File: src/rtl/synthesizer_channel_mixer.sv
// synthesizer_channel_mixer
// Per-channel enable/gain stage between the channelizer and the synthesizer.
// Each accepted I/Q sample is scaled by its channel's unsigned gain (GAIN_FRAC
// fractional bits), rounded half-up, and saturated to DATA_WIDTH. Disabled or
// out-of-range channels produce zero data. The gain table is double-buffered:
// config writes land in a shadow table, and a commit arms a shadow->active
// swap that happens only when the last sample of a frame is accepted.
// Fixed 3-cycle latency (lookup, multiply, round/saturate) and no backpressure.
//
// Ports
//   Clk, Rst              clock, async active-high reset
//   Input_*               sample stream in: valid, index, last, data[0]=I, data[1]=Q
//   Config_*              shadow-table write (valid/index/enable/gain) and commit
//   Output_*              sample stream out; sidebands hold between samples, data is 0
//   Status_swap_pending   commit armed, swap not yet performed
//   Error_saturation      pulse with the output sample whose I or Q clipped
//   Error_index_sequence  pulse with the output sample whose index was unexpected
module synthesizer_channel_mixer #(
    parameter int NUM_CHANNELS        = 16,
    parameter int CHANNEL_INDEX_WIDTH = $clog2(NUM_CHANNELS),
    parameter int DATA_WIDTH          = 24,
    parameter int GAIN_WIDTH          = 16,
    parameter int GAIN_FRAC           = 14
) (
    input  logic                                 Clk,
    input  logic                                 Rst,
    input  logic                                 Input_valid,
    input  logic [CHANNEL_INDEX_WIDTH-1:0]       Input_index,
    input  logic                                 Input_last,
    input  logic [1:0][DATA_WIDTH-1:0]           Input_data,
    input  logic                                 Config_valid,
    input  logic [CHANNEL_INDEX_WIDTH-1:0]       Config_index,
    input  logic                                 Config_enable,
    input  logic [GAIN_WIDTH-1:0]                Config_gain,
    input  logic                                 Config_commit,
    output logic                                 Output_valid,
    output logic [CHANNEL_INDEX_WIDTH-1:0]       Output_index,
    output logic                                 Output_last,
    output logic [1:0][DATA_WIDTH-1:0]           Output_data,
    output logic                                 Status_swap_pending,
    output logic                                 Error_saturation,
    output logic                                 Error_index_sequence
);
    localparam int CIW = CHANNEL_INDEX_WIDTH;
    localparam int PW  = DATA_WIDTH + GAIN_WIDTH + 1;
    localparam logic [GAIN_WIDTH-1:0] UNITY     = GAIN_WIDTH'(2**GAIN_FRAC);
    localparam logic signed [PW-1:0]  ROUND_ADD = PW'(2**(GAIN_FRAC-1));
    localparam logic signed [PW-1:0]  SAT_MAX   = PW'(2**(DATA_WIDTH-1) - 1);
    localparam logic signed [PW-1:0]  SAT_MIN   = -PW'(2**(DATA_WIDTH-1));

    logic                  r_act_en   [NUM_CHANNELS];
    logic [GAIN_WIDTH-1:0] r_act_gain [NUM_CHANNELS];
    logic                  r_sh_en    [NUM_CHANNELS];
    logic [GAIN_WIDTH-1:0] r_sh_gain  [NUM_CHANNELS];
    logic                  w_sh_en_nxt   [NUM_CHANNELS];
    logic [GAIN_WIDTH-1:0] w_sh_gain_nxt [NUM_CHANNELS];
    logic                  r_pending;
    logic [CIW-1:0]        r_exp_idx;

    logic w_cfg_in_range, w_in_range, w_idx_err, w_swap;

    // Stage registers
    logic                   r1_valid, r1_last, r1_err;
    logic [CIW-1:0]         r1_index;
    logic [1:0][DATA_WIDTH-1:0] r1_data;
    logic [GAIN_WIDTH-1:0]  r1_gain;
    logic                   r2_valid, r2_last, r2_err;
    logic [CIW-1:0]         r2_index;
    logic signed [PW-1:0]   r2_prod [2];

    logic signed [PW-1:0]       w_round [2];
    logic [1:0][DATA_WIDTH-1:0] w_res;
    logic                       w_clip;

    assign w_cfg_in_range = {1'b0, Config_index} < (CIW+1)'(NUM_CHANNELS);
    assign w_in_range     = {1'b0, Input_index}  < (CIW+1)'(NUM_CHANNELS);
    assign w_idx_err      = Input_valid && (!w_in_range || (Input_index != r_exp_idx));
    assign w_swap         = Input_valid && Input_last && r_pending;
    assign Status_swap_pending = r_pending;

    // Shadow contents after this cycle's write; the swap copies this so a
    // write landing on the frame's last sample is still part of the swap.
    always_comb begin
        w_sh_en_nxt   = r_sh_en;
        w_sh_gain_nxt = r_sh_gain;
        if (Config_valid && w_cfg_in_range) begin
            w_sh_en_nxt[Config_index]   = Config_enable;
            w_sh_gain_nxt[Config_index] = Config_gain;
        end
    end

    always_ff @(posedge Clk or posedge Rst) begin
        if (Rst) begin
            r_act_en   <= '{default: 1'b1};
            r_act_gain <= '{default: UNITY};
            r_sh_en    <= '{default: 1'b1};
            r_sh_gain  <= '{default: UNITY};
            r_pending  <= 1'b0;
            r_exp_idx  <= '0;
        end else begin
            r_sh_en   <= w_sh_en_nxt;
            r_sh_gain <= w_sh_gain_nxt;
            if (w_swap) begin
                r_act_en   <= w_sh_en_nxt;
                r_act_gain <= w_sh_gain_nxt;
                r_pending  <= Config_commit;
            end else if (Config_commit) begin
                r_pending <= 1'b1;
            end
            if (Input_valid) begin
                // Resync to the received index so one glitch flags only once.
                r_exp_idx <= Input_last ? '0 : Input_index + CIW'(1);
            end
        end
    end

    // S1: lookup. A disabled or out-of-range channel gets gain 0, which
    // rounds to exactly 0 and can never clip.
    always_ff @(posedge Clk or posedge Rst) begin
        if (Rst) begin
            r1_valid <= 1'b0;
            r1_last  <= 1'b0;
            r1_err   <= 1'b0;
            r1_index <= '0;
            r1_data  <= '0;
            r1_gain  <= '0;
        end else begin
            r1_valid <= Input_valid;
            r1_err   <= w_idx_err;
            r1_data  <= Input_data;
            r1_gain  <= (w_in_range && r_act_en[Input_index]) ? r_act_gain[Input_index] : '0;
            if (Input_valid) begin
                r1_index <= Input_index;
                r1_last  <= Input_last;
            end
        end
    end

    // S2: signed data times zero-extended gain.
    always_ff @(posedge Clk or posedge Rst) begin
        if (Rst) begin
            r2_valid   <= 1'b0;
            r2_last    <= 1'b0;
            r2_err     <= 1'b0;
            r2_index   <= '0;
            r2_prod[0] <= '0;
            r2_prod[1] <= '0;
        end else begin
            r2_valid   <= r1_valid;
            r2_last    <= r1_last;
            r2_err     <= r1_err;
            r2_index   <= r1_index;
            r2_prod[0] <= PW'($signed(r1_data[0])) * PW'($signed({1'b0, r1_gain}));
            r2_prod[1] <= PW'($signed(r1_data[1])) * PW'($signed({1'b0, r1_gain}));
        end
    end

    // S3: round half up, then clip to the signed output range.
    always_comb begin
        w_clip = 1'b0;
        w_res  = '0;
        for (int k = 0; k < 2; k++) begin
            w_round[k] = (r2_prod[k] + ROUND_ADD) >>> GAIN_FRAC;
            if (w_round[k] > SAT_MAX) begin
                w_res[k] = SAT_MAX[DATA_WIDTH-1:0];
                w_clip   = 1'b1;
            end else if (w_round[k] < SAT_MIN) begin
                w_res[k] = SAT_MIN[DATA_WIDTH-1:0];
                w_clip   = 1'b1;
            end else begin
                w_res[k] = w_round[k][DATA_WIDTH-1:0];
            end
        end
    end

    always_ff @(posedge Clk or posedge Rst) begin
        if (Rst) begin
            Output_valid         <= 1'b0;
            Output_index         <= '0;
            Output_last          <= 1'b0;
            Output_data          <= '0;
            Error_saturation     <= 1'b0;
            Error_index_sequence <= 1'b0;
        end else begin
            Output_valid         <= r2_valid;
            Output_data          <= r2_valid ? w_res : '0;
            Error_saturation     <= r2_valid && w_clip;
            Error_index_sequence <= r2_valid && r2_err;
            if (r2_valid) begin
                Output_index <= r2_index;
                Output_last  <= r2_last;
            end
        end
    end
endmodule

File: config.mk
export PLATFORM = ihp-sg13g2
export DESIGN_NAME = synthesizer_channel_mixer
export DESIGN_NICKNAME = d
export VERILOG_FILES = /design/src/rtl/synthesizer_channel_mixer.sv
export SDC_FILE = /design/constraint.sdc
export NUM_CORES = 2
export LEC_CHECK = 0
export ABC_CLOCK_PERIOD_IN_PS = 12900
export BUFFER_PORTS_ARGS = -buffer_cell sg13g2_buf_2
export CORE_UTILIZATION = 59
export CTS_BUF_LIST = sg13g2_buf_8
export DETAILED_ROUTE_END_ITERATION = 7
export GPL_ROUTABILITY_DRIVEN = 0
export GPL_TIMING_DRIVEN = 0
export PLACE_DENSITY = 0.81
export SLEW_MARGIN = 15
export SYNTH_ARGS = -nofsm -noshare
export SYNTH_HDL_FRONTEND = slang
export SYNTH_SLANG_ARGS = --single-unit
File: constraint.sdc
create_clock -name Clk -period 12.9 [get_ports Clk]
set_input_delay 0 -clock Clk [delete_from_list [all_inputs] [get_ports Clk]]
set_output_delay 0 -clock Clk [all_outputs]
set_load 0.02 [all_outputs]
File: ihp-sg13g2_excerpts/config.mk
# Some lines of ihp-sg13g2/config.mk
# The design's config.mk overrides what is set with ?=.
export DONT_USE_CELLS += \
sg13g2_lgcp_1 \
sg13g2_sighold \
sg13g2_slgcp_1 \
sg13g2_dfrbp_2
export IO_PLACER_V ?= Metal2
export IO_PLACER_H ?= Metal3
export MIN_ROUTING_LAYER    ?= Metal2
export MAX_ROUTING_LAYER    ?= Metal5
File: ihp-sg13g2_excerpts/tech.lef
# Some lines of ihp-sg13g2/lef/sg13g2_tech.lef
LAYER Metal1
  TYPE ROUTING ;
  DIRECTION HORIZONTAL ;
  PITCH 0.42 ;
  WIDTH 0.16 ;
END Metal1
LAYER Metal2
  TYPE ROUTING ;
  DIRECTION VERTICAL ;
  PITCH 0.48 ;
  WIDTH 0.20 ;
END Metal2
LAYER Metal3
  TYPE ROUTING ;
  DIRECTION HORIZONTAL ;
  PITCH 0.42 ;
  WIDTH 0.20 ;
END Metal3
LAYER Metal4
  TYPE ROUTING ;
  DIRECTION VERTICAL ;
  PITCH 0.48 ;
  WIDTH 0.20 ;
END Metal4
LAYER Metal5
  TYPE ROUTING ;
  DIRECTION HORIZONTAL ;
  PITCH 0.42 ;
  WIDTH 0.20 ;
END Metal5
# Some lines of ihp-sg13g2/lef/sg13g2_stdcell.lef
SITE CoreSite
  CLASS CORE ;
  SIZE 0.48 BY 3.78 ;
END CoreSite
File: ihp-sg13g2_excerpts/setRC.tcl
# Some lines of ihp-sg13g2/setRC.tcl
# kohm/um and pF/um, for estimates until the routed wires are extracted.
set_layer_rc -layer Metal2 -resistance 2.53519E-03 -capacitance 1.69121E-04
set_layer_rc -layer Metal3 -resistance 1.54329E-03 -capacitance 1.82832E-04
set_layer_rc -layer Metal4 -resistance 6.31424E-04 -capacitance 1.66454E-04
set_layer_rc -layer Metal5 -resistance 6.84051E-04 -capacitance 8.57431E-05
set_wire_rc -signal -resistance 2.07259E-03 -capacitance 1.73072E-04
set_wire_rc -clock -resistance 2.48603E-03 -capacitance 1.44812E-04
File: ihp-sg13g2_excerpts/cells.lib
/* Excerpt of the cell library that the flow read, with its values unchanged. It holds, for a
   selection of cell families, the type with the most total area after synthesis. It also covers
   part of the worst setup path after layout. Some of that path's arcs have their delay table, with
   only the index points near the path's slews and loads. Where several tables fit an arc's edges,
   the slowest sets its delay; tables that set no delay on this path are left out. Other cells,
   attributes and tables are omitted. */
/* ihp-sg13g2/lib/sg13g2_stdcell_typ_1p20V_25C.lib */
library (sg13g2_stdcell_typ_1p20V_25C) {
  delay_model : table_lookup;
  capacitive_load_unit (1,pf);
  leakage_power_unit : "1pW";
  time_unit : "1ns";
  voltage_unit : "1V";
  nom_temperature : 25;
  nom_voltage : 1.2;
  operating_conditions (sg13g2_stdcell_typ_1p20V_25C) {
    process : 1;
    temperature : 25;
    voltage : 1.2;
  }
  lu_table_template (TIMING_DELAY_7x7ds1) {
    variable_1 : input_net_transition;
    variable_2 : total_output_net_capacitance;
  }
  cell (sg13g2_a21o_1) {
    area : 12.7008;
    pin (X) {
      direction : "output";
      function : "((A1*A2)+B1)";
      timing () {
        related_pin : "A1";
        timing_sense : positive_unate;
        timing_type : combinational;
        when : "!B1";
        cell_rise (TIMING_DELAY_7x7ds1) {
          index_1 ("0.0966, 0.174, 0.3294");
          index_2 ("0.001, 0.0234");
          values ( \
            "0.116643, 0.187459", \
            "0.142067, 0.214006", \
            "0.179515, 0.252822" \
          );
        }
      }
    }
    pin (A1) {
      direction : "input";
      capacitance : 0.00271758;
    }
    pin (A2) {
      direction : "input";
      capacitance : 0.00280734;
    }
    pin (B1) {
      direction : "input";
      capacitance : 0.00263163;
    }
  }
  cell (sg13g2_buf_4) {
    area : 14.5152;
    pin (X) {
      direction : "output";
      function : "A";
      timing () {
        related_pin : "A";
        timing_sense : positive_unate;
        timing_type : combinational;
        cell_rise (TIMING_DELAY_7x7ds1) {
          index_1 ("0.0186, 0.0966, 0.174, 0.3294, 0.6408");
          index_2 ("0.001, 0.0936");
          values ( \
            "0.0708627, 0.146472", \
            "0.112562, 0.189354", \
            "0.142069, 0.221334", \
            "0.186016, 0.270647", \
            "0.250398, 0.343617" \
          );
        }
      }
    }
    pin (A) {
      direction : "input";
      capacitance : 0.00370215;
    }
  }
  cell (sg13g2_dfrbpq_1) {
    area : 48.9888;
    cell_leakage_power : 510.516;
    pin (Q) {
      direction : "output";
      function : "IQ";
      timing () {
        related_pin : "CLK";
        timing_sense : non_unate;
        timing_type : rising_edge;
        cell_rise (TIMING_DELAY_7x7ds1) {
          index_1 ("0.0186, 0.0966");
          index_2 ("0.001, 0.0234");
          values ( \
            "0.156312, 0.221556", \
            "0.193883, 0.259702" \
          );
        }
      }
    }
    pin (CLK) {
      direction : "input";
      capacitance : 0.00276968;
    }
    pin (D) {
      direction : "input";
      capacitance : 0.00141962;
    }
    pin (RESET_B) {
      direction : "input";
      capacitance : 0.00508666;
    }
    ff (IQ,IQN) {
      clear : "RESET_B'";
      clocked_on : "CLK";
      next_state : "D";
    }
  }
  cell (sg13g2_mux2_1) {
    area : 18.144;
    cell_leakage_power : 246.339;
    pin (X) {
      direction : "output";
      function : "(!S*A0)+(S*A1)";
    }
    pin (A0) {
      direction : "input";
      capacitance : 0.00278055;
    }
    pin (A1) {
      direction : "input";
      capacitance : 0.00288461;
    }
    pin (S) {
      direction : "input";
      capacitance : 0.00505031;
    }
  }
  cell (sg13g2_nand2_1) {
    area : 7.2576;
    cell_leakage_power : 81.2456;
    pin (Y) {
      direction : "output";
      function : "!(A*B)";
    }
    pin (A) {
      direction : "input";
      capacitance : 0.00288593;
    }
    pin (B) {
      direction : "input";
      capacitance : 0.00297812;
    }
  }
  cell (sg13g2_nand3_1) {
    area : 9.072;
    pin (Y) {
      direction : "output";
      function : "!(A*B*C)";
      timing () {
        related_pin : "C";
        timing_sense : negative_unate;
        timing_type : combinational;
        cell_rise (TIMING_DELAY_7x7ds1) {
          index_1 ("0.0186, 0.0966");
          index_2 ("0.001, 0.0234");
          values ( \
            "0.0313866, 0.0958941", \
            "0.0617536, 0.139592" \
          );
        }
      }
    }
    pin (A) {
      direction : "input";
      capacitance : 0.00287977;
    }
    pin (B) {
      direction : "input";
      capacitance : 0.00300949;
    }
    pin (C) {
      direction : "input";
      capacitance : 0.00297917;
    }
  }
  cell (sg13g2_o21ai_1) {
    area : 9.072;
    pin (Y) {
      direction : "output";
      function : "!((A1+A2)*B1)";
      timing () {
        related_pin : "B1";
        timing_sense : negative_unate;
        timing_type : combinational;
        when : "(!A1 * A2)";
        cell_rise (TIMING_DELAY_7x7ds1) {
          index_1 ("0.0186, 0.0966, 0.174");
          index_2 ("0.001, 0.0234");
          values ( \
            "0.0262113, 0.103863", \
            "0.049992, 0.147256", \
            "0.0625123, 0.18345" \
          );
        }
        cell_fall (TIMING_DELAY_7x7ds1) {
          index_1 ("0.0186, 0.0966");
          index_2 ("0.001, 0.0234");
          values ( \
            "0.0305325, 0.125421", \
            "0.0513187, 0.164905" \
          );
        }
      }
    }
    pin (A1) {
      direction : "input";
      capacitance : 0.00337155;
    }
    pin (A2) {
      direction : "input";
      capacitance : 0.0033406;
    }
    pin (B1) {
      direction : "input";
      capacitance : 0.00320963;
    }
  }
  cell (sg13g2_xnor2_1) {
    area : 14.5152;
    cell_leakage_power : 194.767;
    pin (Y) {
      direction : "output";
      function : "!(A^B)";
      timing () {
        related_pin : "A";
        timing_sense : positive_unate;
        timing_type : combinational;
        when : "B";
        cell_rise (TIMING_DELAY_7x7ds1) {
          index_1 ("0.0186, 0.0966, 0.174");
          index_2 ("0.001, 0.0234");
          values ( \
            "0.0729248, 0.140903", \
            "0.10391, 0.172873", \
            "0.125105, 0.195179" \
          );
        }
      }
    }
    pin (A) {
      direction : "input";
      capacitance : 0.00562179;
    }
    pin (B) {
      direction : "input";
      capacitance : 0.00508831;
    }
  }
}
### Use of the excerpt's cells after synthesis

Instances and area
* dfrbpq_1: number 739, area 36202.7 um^2
* xnor2_1: number 1044, area 15153.9 um^2
* mux2_1: number 571, area 10360.2 um^2
* nand2_1: number 1273, area 9238.9 um^2
* o21ai_1: number 797, area 7230.4 um^2
* a21o_1: number 162, area 2057.5 um^2
* nand3_1: number 185, area 1678.3 um^2
* buf_4: number 95, area 1378.9 um^2
* types not in the excerpt (30): number 4103, area 42254.7 um^2
* all cells: number 8969, area 125555.6 um^2

### Worst setup path after layout, arc by arc

With extracted wires. A load is pins plus wire; the timer also models wire resistance, so a delay can differ from the table's value at that load.

* path kind: register to register
* launch clock arrival: 0.4111 ns

Arcs
* dfrbpq_1: pins CLK->Q, transitions rise->rise, input wire delay 0.0000 ns, input transition 0.0343 ns, load 0.0171 pF, cell delay 0.2105 ns, arrival at the output 0.6216 ns
* buf_4: pins A->X, transitions rise->rise, input wire delay 0.0008 ns, input transition 0.0774 ns, load 0.0468 pF, cell delay 0.1391 ns, arrival at the output 0.7615 ns
* buf_1: pins A->X, transitions rise->rise, input wire delay 0.0010 ns, input transition 0.0626 ns, load 0.0544 pF, cell delay 0.2201 ns, arrival at the output 0.9826 ns
* buf_4: pins A->X, transitions rise->rise, input wire delay 0.0019 ns, input transition 0.2259 ns, load 0.0158 pF, cell delay 0.1696 ns, arrival at the output 1.1541 ns
* buf_1: pins A->X, transitions rise->rise, input wire delay 0.0002 ns, input transition 0.0419 ns, load 0.0691 pF, cell delay 0.2503 ns, arrival at the output 1.4047 ns
* buf_4: pins A->X, transitions rise->rise, input wire delay 0.0011 ns, input transition 0.2853 ns, load 0.0132 pF, cell delay 0.1845 ns, arrival at the output 1.5902 ns
* buf_1: pins A->X, transitions rise->rise, input wire delay 0.0001 ns, input transition 0.0426 ns, load 0.0612 pF, cell delay 0.2304 ns, arrival at the output 1.8208 ns
* buf_4: pins A->X, transitions rise->rise, input wire delay 0.0012 ns, input transition 0.2534 ns, load 0.0339 pF, cell delay 0.1932 ns, arrival at the output 2.0151 ns
* buf_1: pins A->X, transitions rise->rise, input wire delay 0.0003 ns, input transition 0.0575 ns, load 0.0804 pF, cell delay 0.2900 ns, arrival at the output 2.3054 ns
* buf_4: pins A->X, transitions rise->rise, input wire delay 0.0031 ns, input transition 0.3306 ns, load 0.0348 pF, cell delay 0.2168 ns, arrival at the output 2.5253 ns
* buf_1: pins A->X, transitions rise->rise, input wire delay 0.0000 ns, input transition 0.0612 ns, load 0.0576 pF, cell delay 0.2288 ns, arrival at the output 2.7541 ns
* buf_4: pins A->X, transitions rise->rise, input wire delay 0.0006 ns, input transition 0.2387 ns, load 0.0423 pF, cell delay 0.1959 ns, arrival at the output 2.9506 ns
* (+25 left out)
* xnor2_1: pins B->Y, transitions rise->rise, input wire delay 0.0001 ns, input transition 0.1861 ns, load 0.0063 pF, cell delay 0.1403 ns, arrival at the output 7.9286 ns
* xnor2_1: pins B->Y, transitions rise->rise, input wire delay 0.0001 ns, input transition 0.1042 ns, load 0.0140 pF, cell delay 0.1597 ns, arrival at the output 8.0884 ns
* xnor2_1: pins A->Y, transitions rise->rise, input wire delay 0.0001 ns, input transition 0.1473 ns, load 0.0039 pF, cell delay 0.1268 ns, arrival at the output 8.2153 ns
* buf_1: pins A->X, transitions rise->rise, input wire delay 0.0000 ns, input transition 0.0733 ns, load 0.0238 pF, cell delay 0.1401 ns, arrival at the output 8.3555 ns
* a21o_1: pins A1->X, transitions rise->rise, input wire delay 0.0002 ns, input transition 0.1034 ns, load 0.0046 pF, cell delay 0.1303 ns, arrival at the output 8.4859 ns
* o21ai_1: pins B1->Y, transitions rise->fall, input wire delay 0.0000 ns, input transition 0.0372 ns, load 0.0046 pF, cell delay 0.0516 ns, arrival at the output 8.5376 ns
* a221oi_1: pins A2->Y, transitions fall->rise, input wire delay 0.0000 ns, input transition 0.0540 ns, load 0.0031 pF, cell delay 0.1515 ns, arrival at the output 8.6892 ns
* buf_1: pins A->X, transitions rise->rise, input wire delay 0.0000 ns, input transition 0.1091 ns, load 0.0159 pF, cell delay 0.1302 ns, arrival at the output 8.8194 ns
* a21oi_1: pins A1->Y, transitions rise->fall, input wire delay 0.0002 ns, input transition 0.0737 ns, load 0.0056 pF, cell delay 0.0814 ns, arrival at the output 8.9010 ns
* nand3_1: pins C->Y, transitions fall->rise, input wire delay 0.0001 ns, input transition 0.0666 ns, load 0.0051 pF, cell delay 0.0635 ns, arrival at the output 8.9645 ns
* nand2_1: pins B->Y, transitions rise->fall, input wire delay 0.0000 ns, input transition 0.0486 ns, load 0.0039 pF, cell delay 0.0572 ns, arrival at the output 9.0218 ns
* o21ai_1: pins B1->Y, transitions fall->rise, input wire delay 0.0000 ns, input transition 0.0441 ns, load 0.0022 pF, cell delay 0.0384 ns, arrival at the output 9.0602 ns

* data arrival time: 9.0603 ns
* data required time: 13.1804 ns
* setup slack: 4.1201 ns

==> flow_metrics.tcl <==
set metrics [dict create \
    drv_fanout 1 \
    final_common_cell "buf_1" \
    max_stage_delay_ns 0.33 \
    syn_to_final_growth_pct 7.68 \
    gr-total-overflow 0 \
    drive_gt1_frac 0.0589 \
    synth_top_area_share 0.288 \
    min_period_ns 8.78 \
    violations "max-fanout violations" \
    antenna_found_initial 2 \
    die_area_um2 246000 \
    drcViolationCount 0 \
    place_inst 9628 \
    h-tree-depth 4 \
    post_cts_resized 0 \
    clkSinkCount 739 \
    dr.first_iter.drc_count 6750 \
    mostFrequentLayoutCells "buf_1, nand2_1, xnor2_1, o21ai_1, dfrbpq_1" \
    cts_made_buffers 112 \
    vias 69336 \
    hold_violations 0 \
    final_nets 9939 \
    max_freq_mhz 114 \
    taps 0 \
    yosysWarnings 1 \
    clk_pin_slew_worst_paths_ns 0.03 \
    worstMarginPinSlew_ns 0.553 \
    synth.top_cells.by_area "dfrbpq_1, xnor2_1, mux2_1, nand2_1, o21ai_1" \
    clockBufferDepth 3 \
    avgSynthCellArea_um2 14.0 \
    avgRoutedWirePerCell_um 33.8 \
    cts_setup_buffers 0 \
    wl_metal3_mm 136 \
    rows 121 \
    path_class "reg2reg" \
    slew-limit-headroom 0.779 \
    grt_max_degree 17 \
    synth_cell_types 38 \
    setup_viol 0 \
    fin_worst_skew_ns 0.0481 \
    metal2Wirelength_mm 150 \
    cp_common_cell "buf_1" \
    synth_fp_nets 9048 \
    start_util 0.596 \
    routed_wl_mm 334 \
    yosysTopAreaCell "dfrbpq_1" \
    fin_cells 9866 \
    crit_path_top_delay_cell "buf_1" \
    ant_nets 0 \
    gr-usage-all-layers 0.169 \
    core_um2 211000 \
    start_kind "register" \
    synth.cell_area_um2 126000 \
    dr.pass1.iters 7 \
    hp-class "in2reg" \
    chipWidth_um 496 \
    routed_via_density 7.03 \
    holdBufCountCts 112 \
    insertedDiodeCount 0 \
    rsz0062_at_grt "false" \
    required_ns 13.18 \
    port_buffers 108 \
    outcome "complete, but fails checks" \
    yosysSeqAreaShare 0.288 \
    hpwl_mm 270 \
    clk_latency_ns 0.44 \
    die_h_um 496 \
    wl_metal4_mm 44.4 \
    maxCapViolCount 0 \
    cts_tree "built" \
    synth_cells 8969 \
    cp-end-kind "register" \
    cts-root-buf "buf_8" \
    finalMaxSlewViolations 0 \
    fin_hold_ws_ns 0.0809 \
    synth_seq_cells 739 \
    pin_count 136 \
    path_max_fanout 8 \
    grt_pass1_vias 63128 \
    grt_pass1_wl_mm 483 \
    cp.arrival_ns 9.06 \
    fill_cells 10553 \
    fin_crit_sh 0.681 \
]
==> stage by stage <==
stage          cell area (um^2)  TNS [ns]  setup WS (ns)   util
2_1_floorplan            126000         0          0.306      -
5_1_grt                  135000         0           3.73  0.642
3_5_place_dp             131000         0           4.37  0.619
6_report                 135000         0           4.12  0.642
3_3_place_gp             127000  -2665.48          -4.14  0.600
4_1_cts                  135000         0           4.30  0.641
==> path summary, 6_finish.rpt <==
check                                    start              end  slack (ns)  cells after the start
worst max-delay path               r1_gain[14]      r2_prod[81]        4.12                     48
worst min-delay path            Input_data[17]      r1_data[17]        0.08                      2
worst max register to register     r1_gain[14]      r2_prod[81]        4.12                     48
worst min register to register        r1_valid         r2_valid        0.19                      0
max in group asynchronous                  Rst  r_act_gain[227]       10.96                     10
min in group asynchronous                  Rst      r1_data[20]        0.57                      4
==> logic make-up (layout without fill, tap and decap cells) <==
kind of cell	Yosys count	after routing	share of synthesized area
AO/OA/AOI/OAI	1695	1695	0.134
XOR/XNOR	1473	1473	0.170
buffers and inverters	1300	2197	0.0930
flip-flops	739	739	0.288
multiplexers	656	656	0.108
AND/OR/NAND/NOR	3106	3106	0.206
==> cell usage after synthesis (all sizes together) <==
library cell / instances
o21ai: 797
nor3: 100
a21oi: 450
nand3: 185
mux2: 571
nand3b: 13
nor2b: 158
nand4: 135
dfrbpq: 739
nor2: 485
xor2: 429
or2: 184
nor4: 40
nand2: 1279
a21o: 163
and3: 31
mux4: 85
buf: 1080
inv: 220
nand2b: 195
and4: 31
xnor2: 1044
and2: 217
a22oi: 216
or3: 40
or4: 13
a221oi: 69
==> sequential cells by signal, summed over array words and instances (netlist names), 16 cells and up <==
signal,cells
r_act_gain,256
r_sh_gain,256
r2_prod,56
Output_data,48
r1_data,48
r1_gain,16
r_act_en,16
r_sh_en,16
==> final cells by class <==
type	instances	area [um^2]	area share
multi-input cells	6930	77700	0.575
plain buffers	1080	10500	0.0775
repair buffers	777	6910	0.0511
flip-flops and latches	739	36200	0.268
inverters	220	1200	0.00886
clock buffers	114	2690	0.0199
clock inverters	6	50.8	0.000376
==> per-layer routing <==
layer | global-route usage | vias up | part of all wire
Metal5 | 0.00322 | - | 0.013
Metal4 | 0.0394 | 367 | 0.13
Metal2 | 0.396 | 31908 | 0.45
Metal3 | 0.252 | 4887 | 0.41
Metal1 | - | 32174 | -
==> worst max-delay path, delay by kind of cell (launching register included) <==
| family | cells | cell delay (ns) |
|---|---|---|
| DFF | 1 | 0.21 |
| AOI/OAI and AO/OA | 6 | 0.54 |
| buffers and inverters | 33 | 6.69 |
| and+or+nand+nor | 5 | 0.54 |
| xor gates and xnor gates | 4 | 0.64 |
Power is not shown: default switching activity piles up to over one toggle a cycle in this logic, so the estimate is an artifact.
